<file path="src/rtl/spi_prefetch_fifo.sv">
// Prefetch FIFO between the SPI flash read controller and the pixel decoder.
// DEPTH-entry ring buffer with optional empty-bypass, back-pressure, flush and sticky error flags.
module spi_prefetch_fifo #(
    parameter int DATA_WIDTH_BYTES = 4,
    parameter int DEPTH            = 4,
    parameter int PAUSE_MARGIN     = 1,
    parameter int BYPASS           = 1
) (
    input  logic                             clk,
    input  logic                             rst,
    input  logic                             start_read,
    input  logic [DATA_WIDTH_BYTES*8-1:0]    data_in,
    input  logic                             data_valid,
    input  logic                             rd_en,
    output logic [DATA_WIDTH_BYTES*8-1:0]    data_out,
    output logic                             data_ready,
    output logic                             empty,
    output logic                             full,
    output logic [$clog2(DEPTH+1)-1:0]       level,
    output logic                             spi_pause,
    output logic                             overflow,
    output logic                             underflow
);

    localparam int   W        = DATA_WIDTH_BYTES * 8;
    localparam int   LW       = $clog2(DEPTH + 1);
    localparam int   PW       = $clog2(DEPTH);
    localparam int   PAUSE_AT = DEPTH - PAUSE_MARGIN;
    localparam logic BYP      = (BYPASS != 0);

    logic [W-1:0]  mem_q [DEPTH];
    logic [PW-1:0] wr_ptr_q, wr_ptr_d;
    logic [PW-1:0] rd_ptr_q, rd_ptr_d;
    logic [LW-1:0] level_q, level_d;
    logic          overflow_q, overflow_d;
    logic          underflow_q, underflow_d;

    logic ready_raw;
    logic bypass;
    logic pop;
    logic push;
    logic drop;

    assign empty     = (level_q == '0);
    assign full      = (level_q == LW'(DEPTH));
    assign level     = level_q;
    assign overflow  = overflow_q;
    assign underflow = underflow_q;
    assign spi_pause = (int'(level_q) >= PAUSE_AT);

    assign ready_raw  = !empty || (BYP && data_valid);
    assign data_ready = ready_raw && !start_read;
    assign data_out   = (empty && BYP) ? data_in : mem_q[rd_ptr_q];

    // Push/pop qualification; flush gating is applied in the next-state logic.
    assign bypass = empty && BYP && data_valid && rd_en;
    assign pop    = rd_en && !empty;
    assign push   = data_valid && !bypass && (!full || pop);
    assign drop   = data_valid && full && !pop;

    always_comb begin
        wr_ptr_d    = wr_ptr_q;
        rd_ptr_d    = rd_ptr_q;
        level_d     = level_q;
        overflow_d  = overflow_q;
        underflow_d = underflow_q;

        if (start_read) begin
            wr_ptr_d    = '0;
            rd_ptr_d    = '0;
            level_d     = '0;
            overflow_d  = 1'b0;
            underflow_d = 1'b0;
        end else begin
            if (push) begin
                wr_ptr_d = (wr_ptr_q == PW'(DEPTH - 1)) ? '0 : wr_ptr_q + PW'(1);
            end
            if (pop) begin
                rd_ptr_d = (rd_ptr_q == PW'(DEPTH - 1)) ? '0 : rd_ptr_q + PW'(1);
            end
            case ({push, pop})
                2'b10:   level_d = level_q + LW'(1);
                2'b01:   level_d = level_q - LW'(1);
                default: level_d = level_q;
            endcase
            if (drop) begin
                overflow_d = 1'b1;
            end
            if (rd_en && !ready_raw) begin
                underflow_d = 1'b1;
            end
        end
    end

    always_ff @(posedge clk or posedge rst) begin
        if (rst) begin
            wr_ptr_q    <= '0;
            rd_ptr_q    <= '0;
            level_q     <= '0;
            overflow_q  <= 1'b0;
            underflow_q <= 1'b0;
        end else begin
            wr_ptr_q    <= wr_ptr_d;
            rd_ptr_q    <= rd_ptr_d;
            level_q     <= level_d;
            overflow_q  <= overflow_d;
            underflow_q <= underflow_d;
        end
    end

    // Storage is deliberately left unreset; only the pointers define validity.
    always_ff @(posedge clk) begin
        if (push && !start_read) begin
            mem_q[wr_ptr_q] <= data_in;
        end
    end

endmodule

</file>
<file path="config.mk">
export PLATFORM = ihp-sg13g2
export DESIGN_NAME = spi_prefetch_fifo
export DESIGN_NICKNAME = d
export VERILOG_FILES = /design/src/rtl/spi_prefetch_fifo.sv
export SDC_FILE = /design/constraint.sdc
export NUM_CORES = 1
export LEC_CHECK = 0
export ABC_AREA = 1
export BUFFER_PORTS_ARGS = -buffer_cell sg13g2_buf_2
export CAP_MARGIN = 10
export CORE_MARGIN = 25
export CORE_UTILIZATION = 34
export DETAILED_ROUTE_END_ITERATION = 10
export SYNTH_ARGS = -nofsm -noshare
export SYNTH_HDL_FRONTEND = slang
export SYNTH_SLANG_ARGS = --single-unit
</file>
<file path="constraint.sdc">
create_clock -name clk -period 1.3 [get_ports clk]
set_clock_uncertainty 0.05 [all_clocks]
set_input_delay 0.26 -clock clk [delete_from_list [all_inputs] [get_ports clk]]
set_output_delay 0.26 -clock clk [all_outputs]
set_load 0.01 [all_outputs]
</file>
==> results.md, run 1 <==
* Status: finished, violations left
* Failing checks: fanout limit, setup timing
* Max-fanout violation count at 1
* Tot Pwr at 19.8 mW
* Worst Reg-to-Reg Cells at 12
* GR Overflow Total at 0
* First-pass GRT wire length at 45400 microns
* Final net count at 1258
* Routed wl Metal4 at 671 microns
* H-tree Lvls at 5
* DP Wirelength at 21500 microns
* Final period util at 121%
* WS Path Type: reg -> out
* Post-synthesis simple-gate area fraction at 27.5%
* Worst-path clk slew at 30 ps
* Multi-input gate area at 0.00636 sq mm
* Placeable core area at 0.0377 sq mm
* Most common cell after layout, fill and taps aside: nand2_2
* Pwr/cell area at 997 mW/mm^2
* R2r endpoint: mem_q[1][12]
* Mux contribution to synthesized area at 4.44%
* Max_cap viols at 0
* DR vias at 6520
* Pin count of the biggest net entering global routing at 17
* Clock Tree Buf Depth at 3
* FF-to-FF Start: level[1]
* Final core utilization at 52.8%
* Metal3 WL at 13400 microns
* Tap Count at 0
* Register Area at 0.00672 sq mm
* Mapped Area at 0.0131 sq mm
* Synth unique cells at 22
* Least-Margin Pin Slew at 231 ps
* Mean Syn Cell Area at 15.0 sq um
* Setup tns final at -10400 ps
* Routed Metal2 length at 16000 microns
* Area Growth Syn to Fin at 52.0%
* Compound-cell area share of the yosys netlist at 9.64%
* Seq/Total Area, Yosys at 51.3%
* Ports at 78
* Vias in the first global route at 6803
* P_leak at 1300 nW
* Hold Crit Class: in -> reg
* Initial Util at 34.7%
* Hold slack at 39.0 ps
* Yosys Warn Count at 1
* CTS Hold Bufs at 0
* XOR/XNOR Fraction of Synth Area at 0.111%
* Commonest non-fill, non-tap cells in the layout: nand2_2, dfrbpq_1, tiehi
* Main combinational cell family by area after synthesis: simple AND/OR/NAND/NOR gates
* CP Max Fanout at 7
* Antenna violations before repair at 0
* Fin crit period at 1580 ps
* CTS root buffer: buf_8
* Die ar. at 0.0606 sq mm
* Endpoint type of the worst setup path: output pin
* Final hold violation count at 0
* Layout cell share with drive strength beyond 1 at 43.0%
* Unrepaired setup endpoints after global routing: yes
* FILL cells at 2076
* Inserted Diodes at 0
* CP Launch Type: register
* Final worst slack at -279 ps
* Die H at 246 microns
* Yosys reg bits at 137
* R2r setup slk at -80 ps
* GRT Resource Usage Total at 6.40%
* Drt via density at 5.31
* Drt wl/cell at 24.6 microns
* CTS tree: built
* CP Launch Point: rd_ptr_q[0]
* Slew Limit Fails at 0
* Antenna Nets Post-Route at 0
* CP arrival at 1270 ps
* FP Rows at 51
* Critical path endpoint: data_out[3]
* CTS sink count at 137
* Worst VDD drop at 16700 uV
* GP Congestion at 0.502
* Clock insertion delay at the later pin of the skew report at 370 ps
* Maximum clock rate at 0.633 GHz
* Initial DRT Pass Iterations at 4
* CP required at 990 ps
* Final setup violation count at 135
* Drt first-iter violations at 364
* Die W at 246 microns
* Remaining routing DRC violations at 0
* Relative slew slack at 90.8%
* IO buf count at 77
* Num CTS Buffers at 49
* Final Routed Wirelength at 30200 microns
* Cells after synthesis at 874
-- state kept, by name, summed over array words and instances (netlist names) --
name       cells
mem_q        128
level          3
rd_ptr_q       2
wr_ptr_q       2
overflow       1
underflow      1
-- stage by stage --
stage | setup WS [ps] | cell area, sq um | std cells
floorplan | 29.2 | 14000 | 1001
global placement | -146 | 15500 | 1141
detailed placement | -160 | 15500 | 1141
CTS | -291 | 18700 | 1218
global route | -365 | 19900 | 1228
finish | -279 | 19900 | 1228
-- how the worst min path moves through the flow --
stage	to	slack (ps)	startpoint	cells after the start
floorplan	mem_q[1][10]	220	mem_q[1][10]	2
global placement	overflow	230	overflow	2
detailed placement	overflow	220	overflow	2
CTS	mem_q[3][17]	9	data_in[17]	3
global route	mem_q[0][23]	7	data_in[23]	3
finish	mem_q[3][23]	40	data_in[23]	3
-- Yosys cell counts, drive strengths merged --
| cell type | n | area [sq um] |
|---|---|---|
| inv | 45 | 249 |
| mux2 | 32 | 581 |
| nor2 | 42 | 316 |
| o21ai | 100 | 907 |
| a21oi | 39 | 354 |
| nand3b | 2 | 25.4 |
| nand3 | 7 | 63.5 |
| buf | 63 | 662 |
| nand4 | 33 | 359 |
| dfrbpq | 137 | 6710 |
| nand2 | 367 | 2790 |
| nand2b | 1 | 9.07 |
| nor3 | 3 | 27.2 |
| xnor2 | 1 | 14.5 |
| tiehi | 1 | 7.26 |
| nor2b | 1 | 9.07 |
-- critical path, cell delays in order, from the launching register on --
cell	delay (ps)
dfrbpq_2	210
inv_8	50
buf_4	120
buf_8	90
a21oi_1	60
o21ai_1	50
o21ai_1	100
mux2_1	130
buf_2	90
-- report_power, final --
part           switching, mW  internal [mW]  total (mW)
registers              0.660           7.71        8.38
logic                   2.74           3.47        6.21
clock network           1.57           3.66        5.24
-- layer usage --
| metal | share of wire, % | track usage, % | up-vias |
|---|---|---|---|
| Metal2 | 53 | 15.3 | 2910 |
| Metal3 | 45 | 10.7 | 95 |
| Metal4 | 2.2 | 0 | 0 |
| Metal1 | - | - | 3515 |
| Metal5 | 0 | 0 | - |
-- logic make-up (layout without fill, tap and decap cells) --
kind of cell	after synthesis	count (layout)
simple gates	456	456
compound gates	139	139
flops	137	137
buf+inv	108	335
mux	32	32
other cells	1	128
xor+xnor	1	1
-- timing repair --
action,4_1_cts,5_1_grt
pin swaps,73,73
setup endpoints to repair,153,165
gates resized for setup,233,191
setup buffers,21,12
-- layout make-up --
cell class	instances	share of cell area (%)
clock buffers	49	7.56
clock inverters	9	0.246
inverters	45	1.52
multi-input cells	628	32.0
flip-flops and latches	137	33.8
tie cells	128	4.67
repair buffers	232	20.2
Note: power is estimated with default switching activity, not from simulation.
==> run 2, diff against run 1 <==
--- a/config.mk
+++ b/config.mk
@@ -11,6 +11,7 @@
 export CORE_MARGIN = 25
 export CORE_UTILIZATION = 34
 export DETAILED_ROUTE_END_ITERATION = 10
+export SKIP_CTS_REPAIR_TIMING = 1
 export SYNTH_ARGS = -nofsm -noshare
 export SYNTH_HDL_FRONTEND = slang
 export SYNTH_SLANG_ARGS = --single-unit
==> run 2 against run 1 <==
The flow still finishes with violations (fanout limit, setup timing); wire length is essentially flat; global-route usage shrank 0.21 points; clock-buffer cell count unchanged; design area decreased by 1.1%; die area is the same; first-iteration DRC count is 0.55% lower; combinational power decreased by 4.8%; clock power hardly changed; worst setup slack gained 5.2 ps; critical path depth is 1 lower; largest cell class unchanged; highest routed layer is now Metal5.
==> results.md, run 2 (synthesized netlist as in run 1, its figures left out) <==
* Pwr/cell area at 992 mW/mm^2
* R2r endpoint: mem_q[1][17]
* Placeable core area at 0.0377 sq mm
* Maximum clock rate at 0.635 GHz
* WS Path Type: reg -> out
* GRT Resource Usage Total at 6.19%
* P_leak at 1300 nW
* DP Wirelength at 21500 microns
* Layout cell share with drive strength beyond 1 at 42.5%
* Relative slew slack at 91.1%
* R2r setup slk at -130 ps
* Die W at 246 microns
* Area Growth Syn to Fin at 50.4%
* Slew Limit Fails at 0
* FF-to-FF Start: level[0]
* Commonest non-fill, non-tap cells in the layout: nand2_2, dfrbpq_1, tiehi
* Num CTS Buffers at 49
* Max_cap viols at 0
* CP Launch Point: rd_ptr_q[0]
* Inserted Diodes at 0
* Final net count at 1251
* Hold Crit Class: in -> reg
* CP Max Fanout at 6
* Worst hold path depth at 3
* Final Cell Area at 0.0197 sq mm
* CTS root buffer: buf_8
* Die ar. at 0.0606 sq mm
* IO buf count at 77
* Final core utilization at 52.2%
* CP arrival at 1260 ps
* Failing checks: fanout limit, setup timing
* H-tree Lvls at 5
* Critical hold path startpoint: data_in[23]
* Antenna violations before repair at 0
* Least-Margin Pin Slew at 224 ps
* CP Launch Type: register
* Clock insertion delay at the later pin of the skew report at 370 ps
* Endpoint type of the worst setup path: output pin
* Most common cell after layout, fill and taps aside: nand2_2
* Tot Pwr at 19.5 mW
* Worst Reg-to-Reg Cells at 12
* Drt wl/cell at 24.7 microns
* Tap Count at 0
* Die H at 246 microns
* Max-fanout violation count at 1
* CTS tree: built
* Setup tns final at -15320 ps
* Vias in the first global route at 6684
* Hold slack at 42.9 ps
* Initial Util at 34.7%
* Clock Tree Buf Depth at 3
* Worst hold path endpoint: mem_q[3][23]
* CTS sink count at 137
* Largest Register: mem_q
* Remaining routing DRC violations at 0
* Worst VDD drop at 16400 uV
* Post-place instance area at 0.0155 sq mm
* Worst-path clk slew at 30 ps
* FP Rows at 51
* Initial DRT Pass Iterations at 5
* Final worst slack at -274 ps
* Final hold violation count at 0
* GP Congestion at 0.502
* First-pass GRT wire length at 43900 microns
* Antenna Nets Post-Route at 0
* Drt first-iter violations at 362
* Fin crit period at 1570 ps
* Pin count of the biggest net entering global routing at 17
* GR Overflow Total at 0
* Max reg flops at 128
* CP required at 990 ps
* Final Routed Wirelength at 30100 microns
* Unrepaired setup endpoints after global routing: yes
* Final period util at 121%
* Ports at 78
* DR vias at 6494
* Final setup violation count at 154
* Drt via density at 5.32
* Status: finished, violations left
[run 2: worst max-delay path by stage]
stage,slack [ps],to,depth (start not counted)
after floorplan,30,mem_q[0][10],11
after global placement,-150,mem_q[0][18],9
after detailed placement,-160,mem_q[1][18],11
after CTS,-500,data_out[25],8
after global routing,-360,data_out[17],7
final,-270,data_out[30],7
[run 2: where the power goes]
group | switching [mW] | internal (mW)
logic | 2.68 | 3.23
registers | 0.638 | 7.71
clock network | 1.59 | 3.67
total | 4.91 | 14.6
[run 2: worst max-delay path: stages, from the launching register on]
cell and delay, ps:
dfrbpq_2 220, inv_8 50, buf_4 100, buf_2 100
o21ai_1 120, o21ai_1 90, mux2_1 130, buf_2 90
[run 2: cell type report]
class                      instances  area (sq um)
fill                            2093         18000
sequential                       137          6720
multi-input combinational        628          6330
timing repair buffer             225          3820
clock buffer                      49          1500
tie                              128           929
inverter                          45           319
clock inverter                     9          49.0
[run 2: routing by layer]
metal   up-vias  wire length, microns  track usage, %
Metal1     3495                     -               -
Metal5        -                    30               0
Metal2     2914                 16100            14.5
Metal3       81                 13300            10.6
Metal4        4                   670               0
[run 2: metrics by stage]
stage	setup slack, ps	cells
3_5_place_dp	-160	1141
6_report	-274	1221
5_1_grt	-359	1221
3_3_place_gp	-146	1141
2_1_floorplan	29.2	1001
4_1_cts	-502	1199
==> run 3, diff against run 2 <==
--- a/config.mk
+++ b/config.mk
@@ -8,6 +8,7 @@
 export ABC_AREA = 1
 export BUFFER_PORTS_ARGS = -buffer_cell sg13g2_buf_2
 export CAP_MARGIN = 10
+export CORE_ASPECT_RATIO = 0.7
 export CORE_MARGIN = 25
 export CORE_UTILIZATION = 34
 export DETAILED_ROUTE_END_ITERATION = 10
==> constraint.sdc (replaced) <==
create_clock -name clk -period 2 [get_ports clk]
set_clock_uncertainty 0.05 [all_clocks]
set_input_delay 0.4 -clock clk [delete_from_list [all_inputs] [get_ports clk]]
set_output_delay 0.4 -clock clk [all_outputs]
set_load 0.01 [all_outputs]
==> run 3 against run 2 <==
Wire length fell by 5.7%; sequential cell count did not move; worst setup slack gained 390 ps; first-iteration DRC count fell by 17%; global-route usage hardly changed; the flow finishes with violations (fanout limit); clock power decreased by 35%; total power shrank 41%; combinational power fell by 54%; non-clock buffer count down 49; register-to-register slack gained 390 ps; via count fell by 3.8%; highest routed layer is now Metal4; sequential share of layout area up 6.8 points.
==> results.md, run 3 (synthesized netlist as in run 1, its figures left out) <==
* Final hold violation count at 0
* Failing checks: fanout limit
* Most common cell after layout, fill and taps aside: nand2_1
* Largest Register: mem_q
* Pwr/cell area at 703 mW/mm^2
* GP Congestion at 0.519
* FF-to-FF Start: level[2]
* Inserted Diodes at 0
* Critical hold path startpoint: start_read
* CP Max Fanout at 8
* DR vias at 6247
* Die ar. at 0.0609 sq mm
* Initial Util at 34.4%
* Num CTS Buffers at 49
* CP Launch Type: register
* Drt wl/cell at 24.2 microns
* Initial DRT Pass Iterations at 4
* Placeable core area at 0.0380 sq mm
* WS Path Type: reg -> out
* P_leak at 1430 nW
* Max_cap viols at 0
* Area Growth Syn to Fin at 25.3%
* Drt via density at 5.33
* GR Overflow Total at 0
* Commonest non-fill, non-tap cells in the layout: nand2_1, dfrbpq_1, tiehi
* Pin count of the biggest net entering global routing at 17
* Maximum clock rate at 0.530 GHz
* Hold Crit Class: in -> reg
* Placed Instances at 1114
* Final Routed Wirelength at 28400 microns
* Antenna Nets Post-Route at 0
* Die W at 284 microns
* FILL cells at 2357
* Layout cell share with drive strength beyond 1 at 16.6%
* Final setup violation count at 0
* Final worst slack at 115 ps
* Final period util at 94.3%
* Endpoint type of the worst setup path: output pin
* Worst-path clk slew at 20 ps
* IO buf count at 77
* Worst hold path endpoint: underflow
* CTS root buffer: buf_8
* CTS tree: built
* Tap Count at 0
* Slowest-stage cell, CP: dfrbpq_2
* Relative slew slack at 82.4%
* First-pass GRT wire length at 43600 microns
* CP required at 1550 ps
* R2r setup slk at 260 ps
* Clock insertion delay at the later pin of the skew report at 370 ps
* Crit path top cell by count: buf_2
* Ports at 78
* Worst VDD drop at 16700 uV
* WP buf/inv at 4
* H-tree Lvls at 5
* Pre-CTS setup slack at 90.7 ps
* Drt first-iter violations at 302
* Antenna violations before repair at 0
* Fin crit period at 1890 ps
* Slew Limit Fails at 0
* Routed wl Metal4 at 272 microns
* Cell Chain, Critical Path: inv_4, buf_2, buf_2, a21oi_1, o21ai_1, o21ai_1, mux2_1, buf_2
* Post-place instance area at 0.0148 sq mm
* Least-Margin Pin Slew at 441 ps
* Status: finished, violations left
* CP arrival at 1440 ps
* Final net count at 1202
* CTS sink count at 137
* Metal3 WL at 14500 microns
* Worst path top cell family by delay: buffers and inverters
* Worst path max stage delay at 230 ps
* Vias in the first global route at 6511
* Final core utilization at 43.1%
* Clock Tree Buf Depth at 3
* FP Rows at 43
* R2r endpoint: mem_q[1][15]
* Max-fanout violation count at 1
* Max reg flops at 128
* Remaining routing DRC violations at 0
* Non-Filler Instances at 1172
* Die H at 214 microns
* DP Wirelength at 21700 microns
* Worst Reg-to-Reg Cells at 8
* Worst hold path depth at 2
* Final Cell Area at 0.0164 sq mm
* GRT Resource Usage Total at 6.17%
* Routed Metal2 length at 13600 microns
-- run 3: worst max-delay path by stage --
stage	from	depth (start not counted)	endpoint
2_1_floorplan	data_valid	10	mem_q[0][10]
3_3_place_gp	data_valid	9	mem_q[1][16]
3_5_place_dp	rd_en	7	mem_q[1][19]
4_1_cts	rd_ptr_q[0]	8	data_out[31]
5_1_grt	rd_ptr_q[0]	8	data_out[31]
6_report	rd_ptr_q[0]	8	data_out[31]
-- run 3: cell type report --
class	instances	area, sq um	area share (%)
clock buffer	49	1500	9.18
tie	128	929	5.67
clock inverter	9	49.0	0.299
sequential	137	6710	41.0
timing repair buffer	176	1490	9.08
inverter	45	254	1.55
multi-input combinational	628	5450	33.3
-- run 3: metal layers --
layer | vias up | track usage, % | share of wire, %
Metal1 | 3389 | - | -
Metal2 | 2781 | 13.2 | 48
Metal3 | 77 | 11.6 | 51
Metal4 | 0 | 0 | 0.96
Metal5 | - | 0 | 0
-- run 3: where the power goes --
| part | switching, mW | total (mW) | internal, mW |
|---|---|---|---|
| clock network | 1.03 | 3.41 | 2.38 |
| logic | 1.49 | 2.74 | 1.25 |
| registers | 0.352 | 5.36 | 5.01 |
| total | 2.87 | 11.5 | 8.64 |
-- run 3: stage by stage --
step	TNS, ps	power [mW]	hold WS, ps
after floorplan	0	7.06	217
after global placement	0	8.09	227
after detailed placement	0	8.14	231
after CTS	-3960	11.6	148
after global routing	-6.14	12.1	154
final	0	11.5	175
